===== config.mk =====
export PLATFORM = asap7
export DESIGN_NAME = pe3x3_row_ctrl
export DESIGN_NICKNAME = d
export VERILOG_FILES = /design/src/rtl/pe3x3_row_ctrl.sv
export SDC_FILE = /design/constraint.sdc
export NUM_CORES = 1
export LEC_CHECK = 0
export BUFFER_PORTS_ARGS = -buffer_cell BUFx2_ASAP7_75t_R
export CAP_MARGIN = 20
export CORE_MARGIN = 1.2
export CORE_UTILIZATION = 55
export CORNER = BC
export DETAILED_ROUTE_END_ITERATION = 12
export PLACE_DENSITY_LB_ADDON = 0.25
export SLEW_MARGIN = 10
export SYNTH_ARGS = -nofsm -noshare
export SYNTH_HDL_FRONTEND = slang
export SYNTH_SLANG_ARGS = --single-unit

===== constraint.sdc =====
# times in ps, capacitances in fF
create_clock -name clk -period 367 [get_ports clk]
set_input_delay 18.35 -clock clk [delete_from_list [all_inputs] [get_ports clk]]
set_output_delay 18.35 -clock clk [all_outputs]
set_load 5 [all_outputs]

===== src/rtl/pe3x3_row_ctrl.sv =====
// Row sequencer for a pe3x3 datapath: issues three input rows per output row,
// accumulates the three partial-sum vectors and hands the finished row downstream.
module pe3x3_row_ctrl #(
    parameter int IW      = 24,
    parameter int FW      = 8,
    parameter int OUT_NUM = 9,
    parameter int MUL_LAT = 1,
    parameter int ROW_AW  = 8,
    localparam int DW     = IW + FW
) (
    input  logic                  clk,
    input  logic                  rst_n,
    input  logic                  start,
    input  logic [ROW_AW-1:0]     num_rows,
    output logic                  busy,
    output logic                  done,
    output logic                  fmap_rd,
    output logic [ROW_AW-1:0]     fmap_raddr,
    output logic [1:0]            wht_sel,
    input  logic [OUT_NUM*DW-1:0] pe_res_i,
    output logic [OUT_NUM*DW-1:0] res_o,
    output logic                  res_valid,
    input  logic                  res_ready,
    output logic [2:0]            dbg_state_o
);

    typedef enum logic [2:0] {
        S_IDLE  = 3'd0,
        S_ISSUE = 3'd1,
        S_DRAIN = 3'd2,
        S_OUT   = 3'd3,
        S_FIN   = 3'd4
    } state_t;

    localparam int TAG_D = 1 + MUL_LAT;

    state_t                  state_q, state_d;
    logic [ROW_AW-1:0]       row_q, row_d;
    logic [ROW_AW-1:0]       nrows_q, nrows_d;
    logic [1:0]              k_q, k_d;
    logic [TAG_D-1:0]        tag_vld_q;
    logic [TAG_D-1:0][1:0]   tag_k_q;
    logic [OUT_NUM*DW-1:0]   acc_q, acc_d;

    logic                    issue;
    logic [1:0]              issue_k;
    logic                    consume;
    logic [1:0]              cons_k;
    logic                    last_consumed;

    assign issue         = (state_q == S_ISSUE);
    assign issue_k       = issue ? k_q : 2'd0;
    assign consume       = tag_vld_q[TAG_D-1];
    assign cons_k        = tag_k_q[TAG_D-1];
    assign last_consumed = consume && (cons_k == 2'd2);

    // Next-state logic; the row counter advances only on the output handshake.
    always_comb begin
        state_d = state_q;
        row_d   = row_q;
        nrows_d = nrows_q;
        k_d     = k_q;
        case (state_q)
            S_IDLE: begin
                if (start) begin
                    if (num_rows != '0) begin
                        nrows_d = num_rows;
                        row_d   = '0;
                        k_d     = 2'd0;
                        state_d = S_ISSUE;
                    end else begin
                        state_d = S_FIN;
                    end
                end
            end
            S_ISSUE: begin
                if (k_q == 2'd2) begin
                    k_d     = 2'd0;
                    state_d = S_DRAIN;
                end else begin
                    k_d = k_q + 2'd1;
                end
            end
            S_DRAIN: begin
                if (last_consumed) begin
                    state_d = S_OUT;
                end
            end
            S_OUT: begin
                if (res_ready) begin
                    if ((row_q + ROW_AW'(1)) == nrows_q) begin
                        state_d = S_FIN;
                    end else begin
                        row_d   = row_q + ROW_AW'(1);
                        state_d = S_ISSUE;
                    end
                end
            end
            S_FIN: begin
                state_d = S_IDLE;
            end
            default: begin
                state_d = S_IDLE;
            end
        endcase
    end

    // Lane-wise accumulate: kernel row 0 loads, rows 1 and 2 add with DW-bit wrap.
    always_comb begin
        acc_d = acc_q;
        if (consume) begin
            for (int l = 0; l < OUT_NUM; l++) begin
                if (cons_k == 2'd0) begin
                    acc_d[l*DW +: DW] = pe_res_i[l*DW +: DW];
                end else begin
                    acc_d[l*DW +: DW] = acc_q[l*DW +: DW] + pe_res_i[l*DW +: DW];
                end
            end
        end
    end

    always_ff @(posedge clk or negedge rst_n) begin
        if (!rst_n) begin
            state_q <= S_IDLE;
            row_q   <= '0;
            nrows_q <= '0;
            k_q     <= 2'd0;
            acc_q   <= '0;
        end else begin
            state_q <= state_d;
            row_q   <= row_d;
            nrows_q <= nrows_d;
            k_q     <= k_d;
            acc_q   <= acc_d;
        end
    end

    // Tag stage 0 lines up with PE input data; the last stage lines up with the PE result.
    always_ff @(posedge clk or negedge rst_n) begin
        if (!rst_n) begin
            tag_vld_q <= '0;
            tag_k_q   <= '0;
        end else begin
            tag_vld_q <= {tag_vld_q[TAG_D-2:0], issue};
            tag_k_q   <= {tag_k_q[TAG_D-2:0], issue_k};
        end
    end

    // res_valid/res_ready: a row transfers on a cycle where both are high; once
    // res_valid rises, it and res_o hold unchanged until that transfer.
    assign res_valid   = (state_q == S_OUT);
    assign res_o       = res_valid ? acc_q : '0;
    assign busy        = (state_q == S_ISSUE) || (state_q == S_DRAIN) || (state_q == S_OUT);
    assign done        = (state_q == S_FIN);
    assign fmap_rd     = issue;
    assign fmap_raddr  = issue ? (row_q + ROW_AW'(k_q)) : '0;
    assign wht_sel     = tag_k_q[0];
    assign dbg_state_o = state_q;

endmodule


==> summary.md, run 1 <==
For the overall track demand over capacity in global routing, the log shows 0.158. The net switching power of the design was 10.1 mW; the number of optimization iterations in the first detailed-route pass was 4. The tools report the via count of the first global-routing pass as 56700.

The logs give 5821 for the gate count of the mapped netlist and 1383 for the number of violations reported at the end of detailed-routing iteration 0. The largest single stage delay on the critical path is 47 ps. Synthesis instantiated 50 different standard cells from the library. In the synthesized netlist the dominant register cell turns out to be DFFASRHQNx1. The power per cell area came out at 27400 mW/mm². The average wire length per cell after detail routing is 2.40 µm, and the clock insertion delay at the later pin of the skew report is 78 ps.

The run finished with clean final reports. The reported leakage power was 470 nW; the maximum net fanout on the critical path was 6. STA classifies the critical path startpoint as a flip-flop. TritonCTS built the clock tree. The flip-flop and latch count after synthesis was 315. The initial standard-cell utilization of the core came out at 0.554. The register area share after synthesis was 0.186; the worst hold path stage count was 5. For the remaining max-slew budget at the tightest pin, the log shows 0.229. The total overflow reported by the global router was 0. Measured along the y axis, the die boundary spans 36.6 µm.

The tools report the number of rows created at floorplan as 126. For the global-route wire length before repair, the log shows 28.6 mm. Summing all non-filler instances in the final layout gives an area of 768 µm². The logs give 10.7 ps for the maximum clock skew at final layout and 1 for the yosys synthesis warning count. Input and output buffers added on the ports amount to 604. The run gives 18.5 mm as the total detailed-routing wirelength.

Setup repair after global routing could not meet its margin everywhere. Each instance of the synthesized netlist takes up on average 0.111 µm². The synthesized netlist occupies a cell area of 644 µm². At the end of routability-driven placement, the weighted congestion stood at 0.614. Counting the buffers created by CTS gives 22. The deepest level of the CTS H-tree came out at 1.

The tool flagged a number of max-cap violations equal to 0. Data on the critical path arrives at its endpoint at 418 ps. The number of antenna diodes in the final layout is 0. Setup slack on the critical path of the routed design comes to 4.67 ps. The logs give 15.7 ps for the pre-CTS setup slack and 0.058 for the share of power burned in the clock network.

The run gives 0 ps as the setup total negative slack. Worst min-delay path class: input port to flip-flop. For this run, design rule violations remaining after detail routing come to 0. Counting I/O delays and the setup requirement, the final critical path takes 362 ps. The die area came out at 0.00134 mm². The final count of pins violating max slew is 0. The core region is 0.00116 mm². Detailed-route vias per instance: 8.19. The type of destination of the critical path is a flip-flop.

The share of flip-flops with an asynchronous set or reset after synthesis is 1.00. The total internal power was 10.9 mW; the buffer levels on the longest clock path was 3. After the last flow step, the layout net total stands at 7677. The final hold violation count came out at 0. For the relative contribution of sequential cells to total power, the log shows 0.152. The logs give 6324 for the number of fill cells in the layout and 0 for the setup-violating endpoint count in the final report.

The portion of the clock cycle consumed by the worst path in the final layout is 0.987, and the fraction of power spent switching nets is 0.481. The register-to-register setup slack is 5 ps, and the actual slew at the worst max-slew pin is 247 ps. Compared with the post-synthesis result, the final layout area differs by 19.3%.

Traced cell by cell, the critical path runs through INVx1, AND2x2, FAx1, MAJx2, MAJx2, OAI21x1, AO211x2, AO21x2, AO21x2, OR3x1, AO21x1, OA21x2, BUFx2, OA22x2. For this design the top-level I/O count stands at 605. The logs give 315 for the number of clock sinks and 13.2 mm for the total half-perimeter wirelength after legalization and detailed placement.

The share of final-layout standard cells stronger than drive strength 1 is 0.446, and the post-route antenna net violation count is 0. The most common cell after layout, fill and taps aside is BUFx2. For the worst setup path, the data required time is 423 ps.

Entering global routing, the biggest net connects 86 pins. The floorplan die width is 36.6 µm. In the layout the commonest cells are BUFx2 (1521), INVx1 (683), AND3x1 (673), AO21x1 (494), AND2x2 (405). For this run, the top clock speed supported by timing is 2.76 GHz. The clock transition time at the flip-flop clock pins of the worst setup and hold paths came out at 17 ps. The CTS root buffer was BUFx8.

The slowest stage cell on the critical path is DFFASRHQNx1. Summing all placed instances gives a cell area of 691 µm². VDD sags by at most 0.0104 V. The classification of the worst setup path is flip-flop to flip-flop. Counting cells, the worst reg-to-reg path comes to 14.

The proportion of power drawn by combinational gates was 0.790. For the total via count after detailed routing, the log shows 63000.
worst max-delay path: cells and delay by family (launching register included):
kind	cells	cell delay (ps)
compound gates	7	149
simple gates	2	35
buf+inv	2	27
fa+ha+maj	3	80
flops	1	47
kinds of logic (layout without fill, tap and decap cells):
family                   Yosys count  count (layout)  synth area share
AND/OR/NAND/NOR                 2225            2225             0.313
AO/OA/AOI/OAI                   1700            1700             0.302
buffers and inverters           1116            2364            0.0955
flip-flops                       315             315             0.186
adder cells (fa/ha/maj)          273             273            0.0568
XOR/XNOR                         191             191            0.0477
other                              1             315         0.0000680
power groups by stage:
stage / Clock, mW / Combinational [mW] / Sequential, mW
after floorplan: 0 / 13.5 / 3.08
after global placement: 0 / 15.4 / 3.21
after detailed placement: 0 / 15.5 / 3.22
after CTS: 1.23 / 16.4 / 3.19
after global routing: 1.27 / 17.2 / 3.25
final: 1.23 / 16.6 / 3.21
worst paths after layout:
check / end / start
min in group asynchronous: acc_q[137] / rst_n
hold / removal: acc_q[114] / pe_res_i[114]
max in group asynchronous: acc_q[235] / rst_n
setup reg to reg: acc_q[218] / acc_q[192]
setup / recovery: acc_q[218] / acc_q[192]
hold reg to reg: tag_vld_q[1] / tag_vld_q[0]
area by class of cell:
class | instances | area (µm²) | share of cell area
multi-input combinational | 4389 | 463 | 0.603
sequential | 315 | 119 | 0.155
tie | 315 | 13.8 | 0.0179
clock inverter | 7 | 0.816 | 0.00106
inverter | 697 | 30.7 | 0.0400
timing repair buffer | 1627 | 122 | 0.159
clock buffer | 33 | 8.56 | 0.0111
tap | 316 | 9.21 | 0.0120
what timing repair did:
item | CTS | global route
hold endpoints to repair | 395 | 0
hold buffers | 916 | 0
endpoints found under the setup margin | 0 | 10
setup buffers | 0 | 8
layer usage:
metal,wire (µm),GRT usage,part of all wire
M3,9120,0.333,0.49
M2,6000,0.362,0.32
M4,2610,0.0320,0.14
M5,730,0.0377,0.040
M7,3,0,0.00016
M6,0,0,0
stage by stage:
stage          power, mW  utilization  std cells  hold WS, ps
4_1_cts             20.8        0.661       7691      0.00462
3_5_place_dp        18.7        0.595       6735         32.0
6_report            21.1        0.661       7699         5.50
3_3_place_gp        18.6        0.595       6735         31.1
5_1_grt             21.7        0.661       7699         1.90
2_1_floorplan       16.6            -       6135         1.45
synthesized netlist by cell type (all sizes together) (30+ instances only):
master / number / area share
AO221: 50 / 0.011
AND5: 35 / 0.0063
OR4: 79 / 0.013
OA211: 198 / 0.036
OR2: 107 / 0.015
OA22: 104 / 0.024
NAND3: 30 / 0.0075
OAI21: 143 / 0.026
NAND2: 323 / 0.044
AOI22: 63 / 0.014
AND3: 673 / 0.091
BUF: 419 / 0.048
AO21: 510 / 0.070
NOR2: 102 / 0.014
OA21: 268 / 0.042
AND2: 406 / 0.055
MAJ: 263 / 0.054
AO32: 60 / 0.011
DFFASRHQN: 315 / 0.19
INV: 697 / 0.048
XNOR2: 184 / 0.046
AOI21: 174 / 0.032
AND4: 113 / 0.018
OR3: 340 / 0.046
state kept, by name (all words and copies together), names as in the netlist:
name and flops:
acc_q 288, nrows_q 8, row_q 8, dbg_state_o 3, cons_k 2, k_q 2
tag_vld_q 2, wht_sel 2
Note: power is estimated with default switching activity, not from simulation.
==> run 2: changes to the inputs <==
--- a/config.mk
+++ b/config.mk
@@ -11,7 +11,9 @@
 export CORE_UTILIZATION = 55
 export CORNER = BC
 export DETAILED_ROUTE_END_ITERATION = 12
+export GPL_ROUTABILITY_DRIVEN = 0
 export PLACE_DENSITY_LB_ADDON = 0.25
+export RECOVER_POWER = 25
 export SLEW_MARGIN = 10
 export SYNTH_ARGS = -nofsm -noshare
 export SYNTH_HDL_FRONTEND = slang
==> summary.md, run 2 (synthesized netlist as in run 1, its figures left out) <==
After detailed routing, the number of remaining DRC violations is 0. Global routing finished with a remaining overflow of 0. Die extent in y: 36.6 µm. Worst reg-to-reg path cell count: 14.

TritonCTS built the clock tree. The portion of the clock cycle consumed by the worst path in the final layout is 0.986, and the clock insertion delay at the later pin of the skew report is 78 ps. Worst hold path stage count: 4.

For this design the ratio of total power to cell area is 27500 mW/mm². The final count of pins violating max slew is 68, and the average wire length per cell after detail routing is 2.40 µm. Walking the worst path, the cells encountered are INVx1, AND2x2, FAx1, MAJx2, MAJx2, OAI21x1, AO211x2, AO21x2, AO21x2, OR3x1, AO21x1, OA21x2, BUFx2, OA22x2. The logs give 6735 for the placed cell count and 1420 for the number of violations reported at the end of detailed-routing iteration 0. In this run the number of cells on the critical path is 14.

The final route contains 63000 vias. Along the worst path, the maximum fanout reaches 6. The layout overhead on the synthesized area came out at 19.2%.

Data on the critical path is required at its endpoint by 423 ps. Register-to-register setup slack: 5 ps. The run finished, with violations left.

Across the routed clock network, the largest skew measured is 10.8 ps. The share of final-layout standard cells stronger than drive strength 1 is 0.446, and the floorplan die width is 36.6 µm. Once detail routing completed, the nets flagged for antenna violations numbered 0. The number of antenna diodes in the final layout is 0.

Setup violations remaining at the end of the flow were counted as 0. In this run the deepest clock path goes through 3 buffers. The tools report the arrival time of the worst setup path as 418 ps. In the final layout, the registers with the most flip-flops are acc_q x288, nrows_q x8, row_q x8.

Entering global routing, the biggest net connects 86 pins. The largest individual stage delay along the critical path comes from the cell DFFASRHQNx1. The clock transition time at the flip-flop clock pins of the worst setup and hold paths is 17 ps. For the final hold violation count, the log shows 0. At the end of the flow, the number of nets in the layout was 7677.

The detailed-route vias per instance was 8.18. The worst-case IR drop observed on VDD is 0.0104 V. Summed over all nets, the half-perimeter wirelength after detailed placement is 13.2 mm.

Setup repair after global routing could not meet its margin everywhere. Cell family with the largest share of critical-path delay: compound AO/OA/AOI/OAI gates. The register with the most flip-flops in the layout has 288 of them. After detailed routing, the wire length on M2 is 6.00 mm. The tools report the type of destination of the critical path as a flip-flop. Once layout is complete, the cells apart from fillers number 7699. The maximum frequency from static timing analysis is 2.76 GHz.

Wire segments on M3 add up to 9.13 mm in the final route. Final hold analysis gives a worst-case slack of 5.85 ps. The first TritonRoute pass finished after 4 iterations.

The initial standard-cell utilization of the core was 0.554; the number of I/O port buffers was 604. At the pin with the least slew margin, the transition time is 344 ps. The floorplan step defined a core boundary enclosing 0.00116 mm². The tightest min-delay check is of the input port to flip-flop type. The time the final worst path needs with I/O delays and setup is 362 ps. The max-capacitance violation count is 0, and the overall track demand over capacity in global routing is 0.158. Top register by number of flip-flops: acc_q.

The tools report the deepest level of the CTS H-tree as 1. Clock tree synthesis found a total of 315 sinks. The library cells used most frequently in the layout, excluding fill and tap cells, are BUFx2 (1532), INVx1 (683), AND3x1 (673), AO21x1 (494), AND2x2 (405).

The tools report the CTS root buffer as BUFx8. Counting the buffers created by CTS gives 22. Summed over all nets, wire length on M4 after detailed routing comes to 2.59 mm. The number of fill cells in the layout is 6327.

The final reports fail on max-slew violations. The worst setup path is launched from a flip-flop. The first global-routing pass estimated 28.6 mm of wire. Timing analysis after detailed placement gives a worst setup slack of 15.7 ps. Once routing completed, OpenROAD measured the worst setup slack at 5.19 ps. The floorplan step defined a die boundary enclosing 0.00134 mm². The number of rows created at floorplan came out at 126. The critical path is of the flip-flop to flip-flop type. The critical path contains buffers and inverters numbering 2 combined.

The via count of the first global-routing pass is 56700, and the total detailed-routing wirelength is 18.5 mm. Most common cell after layout, fill and taps aside: BUFx2. 605 I/O pins were placed. In this design, the stage delay of the slowest critical-path cell is 47 ps.

Remaining max-slew budget at the tightest pin: -0.0756. In this run the static leakage power is 469 nW.
==> run 2: changes by cell type in the layout (fill, tap and decap cells not counted) <==
cell    change
BUFx2      +11
BUFx3       -5
BUFx8       -2
BUFx6f      -4
==> run 2: final timing paths <==
check | start | end
min | pe_res_i[284] | acc_q[284]
min in group asynchronous | rst_n | acc_q[133]
max | acc_q[192] | acc_q[218]
max reg2reg | acc_q[192] | acc_q[218]
min reg2reg | tag_vld_q[0] | tag_vld_q[1]
max in group asynchronous | rst_n | acc_q[139]
==> run 2: report_power, final <==
part | internal (mW) | leakage, nW | switching [mW]
clock network | 0.663 | 8.85 | 0.565
registers | 2.36 | 37.5 | 0.853
logic | 7.92 | 423 | 8.71
==> run 2: what timing repair did <==
item	in CTS	in global routing
hold endpoints to repair	395	0
setup endpoints to repair	0	10
hold buffers	916	0
setup buffers	0	8
==> run 2: cell type report <==
cell class	instances	area, µm²	area share
Multi-Input combinational cell	4389	463	0.603
Timing Repair Buffer	1627	122	0.159
Sequential cell	315	119	0.156
Inverter	697	30.7	0.0401
Tie cell	315	13.8	0.0180
Tap cell	316	9.21	0.0120
Clock buffer	33	8.56	0.0112
Clock inverter	7	0.816	0.00106
==> run 2: stage by stage <==
step                      setup TNS, ps  power [mW]  cell area [µm²]   util
final                                 0        21.1              767  0.661
after CTS                             0        20.8              767  0.661
after global placement                0        18.6              691  0.595
after floorplan                       0        16.6              657      -
after detailed placement              0        18.7              691  0.595
after global routing              -2.18        21.7              767  0.661
==> run 2: worst reg2reg max path, stage delays in order, from the launching register on <==
cell	delay (ps)
DFFASRHQNx1	47
INVx1	15
AND2x2	20
FAx1	26
MAJx2	31
MAJx2	23
OAI21x1	22
AO211x2	35
AO21x2	24
AO21x2	26
OR3x1	15
AO21x1	13
OA21x2	15
BUFx2	12
OA22x2	16
==> run 2: routing by layer <==
metal  part of all wire  track usage
M6             0.000054            0
M5                0.040       0.0377
M4                 0.14       0.0320
M7                    0            0
M2                 0.33        0.362
M3                 0.49        0.333
==> run 3: changes to the inputs <==
--- a/config.mk
+++ b/config.mk
@@ -12,6 +12,7 @@
 export CORNER = BC
 export DETAILED_ROUTE_END_ITERATION = 12
 export GPL_ROUTABILITY_DRIVEN = 0
+export MAX_ROUTING_LAYER = M5
 export PLACE_DENSITY_LB_ADDON = 0.25
 export RECOVER_POWER = 25
 export SLEW_MARGIN = 10
==> summary.md, run 3 (synthesized netlist as in run 1, its figures left out) <==
The run finished with clean final reports. The final count of pins violating max slew came out at 0. The clock passes through at most 3 buffers.

The share of power burned in the clock network was 0.058. The internal portion of the total power is 10.9 mW. The placed standard-cell area is 691 µm², and the diode insertion count for antenna repair is 0.

The die covers 0.00134 mm². Flip-flop count of the largest register after layout: 288. Together, buffers and inverters on the worst path number 5. TritonCTS created 22 clock buffers.

The remaining max-slew budget at the tightest pin is 0.0576, and the setup-violating endpoint count in the final report is 0. In this run the tool buffered the top-level ports with 604 buffer cells. The share of final-layout standard cells stronger than drive strength 1 works out to 0.445. For this block, the initial DRC count from the detailed router was 1521. Wire segments on M4 add up to 2.51 mm in the final route. The design draws 21.0 mW.

In the final layout, the registers with the most flip-flops are acc_q x288, nrows_q x8, row_q x8. After routing the design area is 766 µm². The die is 36.6 µm wide.

Adding up every negative setup slack in the final design gives 0 ps. The tools report the total half-perimeter wirelength after legalization and detailed placement as 13.3 mm. For the worst-skew pair, the clock arrives at the later sink with an insertion delay of 78 ps. In this run the count of I/O pins placed on the die edge is 605.

The pre-antenna-repair detailed-routing pass consisted of 5 iterations. The pre-CTS setup slack is 19.4 ps, and the net switching power of the design is 10.1 mW. The worst setup path is launched from a flip-flop. The logs give 0 for the total overflow reported by the global router and 468 nW for the reported leakage power.

The slowest stage of the critical path belongs to the cell DFFASRHQNx1. The tools report the number of DRC violations after detailed routing as 0. TritonCTS built the clock tree. Post-layout net count: 7668.

After detailed routing, the wire length on M2 is 6.14 mm. The total via count after detailed routing was 62800; the post-route antenna net violation count was 0. In this run the worst path has a maximum fanout of 4.

The run gives 429 ps as the required time reported for the critical path endpoint. Excluding fillers, the count of instances in the completed layout stands at 7690. The fraction of M2 tracks used by global routing is 0.365. After detailed routing, the M3 layer carries 9.12 mm of wire. The clock transition time at the flip-flop clock pins of the worst setup and hold paths was 16 ps; the worst vdd rail ir drop was 0.00914 V. Once placement completed, the tool counted placed cells totaling 6743. Leaving out fill and tap cells, the most frequent cells in the layout are BUFx2 (1518), INVx1 (683), AND3x1 (673), AO21x1 (498), AND2x2 (405).

The routed design has 18.5 mm of wire. Across the run, the number of max-cap violations was 0. Overall track demand over capacity in global routing: 0.205.

The via count of the first global-routing pass was 56700; the fraction of power spent switching nets was 0.481. On the worst path, the slowest cell contributes a delay of 47 ps. The top register by number of flip-flops was acc_q. The floorplan has 126 rows. The actual slew at the worst max-slew pin was 302 ps. Data on the critical path arrives at its endpoint at 425 ps.

The M4 track demand over resource in global routing is 0.0307, and the deepest level of the CTS H-tree is 1. In this run the worst hold path is classified as input port to flip-flop. The critical path is of the flip-flop to flip-flop type. The relative contribution of sequential cells to total power was 0.153; the portion of the clock cycle consumed by the worst path in the final layout was 0.989.

After layout, the minimum clock period comes to 363 ps. The final hold violation count is 0, and the M3 routing resource usage after global routing is 0.332. The final core area utilization is 0.660, and the maximum frequency from static timing analysis is 2.75 GHz. The die extent in y is 36.6 µm. Leaving out fill and tap cells, the most frequent cell in the layout is BUFx2.

Between clock sinks in the finished design, the worst skew comes to 10.4 ps. The tools report the placeable core area as 0.00116 mm². The tools report the CTS root buffer as BUFx8. The tools report the initial standard-cell utilization of the core as 0.554. The tightest hold path in the finished design has a slack of 6.51 ps.

The detailed-route vias per instance works out to 8.16. STA classifies the critical path endpoint as a flip-flop. Entering global routing, the biggest net connects 75 pins. The area growth from synthesis to layout is 19.1%. The critical path goes through INVx2, AND2x2, FAx1, INVx1, MAJx2, MAJx2, AO21x2, AO21x1, AO21x1, AO32x1, BUFx3, AND3x1, OR3x1, BUFx2, AOI22x1, BUFx2. Grouping stages by cell kind, the critical path spends the most delay in compound AO/OA/AOI/OAI gates.

The smallest setup slack after layout came out at 3.87 ps. The average wire length per cell after detail routing came out at 2.41 µm. Power per cell area: 27400 mW/mm².

Proportion of power drawn by combinational gates: 0.790. The first global-routing pass estimated 28.6 mm of wire. The busiest layer in global routing is M2. The number of clock sinks was 315.
## run 3: cell count changes in the layout (fill, tap and decap cells not counted), sizes merged
cell,delta
BUF,-9
## run 3: final cells by class
cell class	instances	area (µm²)
clock buffers	33	8.40
clock inverters	7	0.860
fillers	6291	395
inverters	697	30.7
multi-input cells	4389	463
flip-flops and latches	315	119
well taps	316	9.21
tie cells	315	13.8
repair buffers	1618	121
## run 3: final timing paths
check / cells past startpoint / end / start / slack (ps)
min reg2reg: 1 / tag_vld_q[1] / tag_vld_q[0] / 31
max in group asynchronous: 6 / acc_q[70] / rst_n / 228
min: 5 / acc_q[217] / pe_res_i[217] / 7
max reg2reg: 16 / acc_q[52] / acc_q[32] / 4
min in group asynchronous: 5 / acc_q[159] / rst_n / 26
max: 16 / acc_q[52] / acc_q[32] / 4
## run 3: layer usage
metal  part of all wire  up-vias
M3                 0.49     5094
M6                    0        0
M1                    -    23400
M5                0.040        0
M2                 0.33    33700
M4                 0.14      610
M7                    0        -
## run 3: worst min-delay path: stages
cell	delay, ps
BUFx2	11
BUFx2	20
OR4x1	17
AOI21x1	6
OR3x1	18
## run 3: what timing repair did
action,4_1_cts,5_1_grt
hold buffers,902,0
setup endpoints to repair,0,4
endpoints found under the hold margin,400,0
setup buffers,0,5
## run 3: power groups by stage
stage                     clock network [mW]  logic [mW]  registers [mW]
final                                   1.21        16.6            3.21
after CTS                               1.22        16.4            3.19
after detailed placement                   0        15.5            3.22
after floorplan                            0        13.5            3.08
after global placement                     0        15.4            3.21
after global routing                    1.25        17.1            3.25
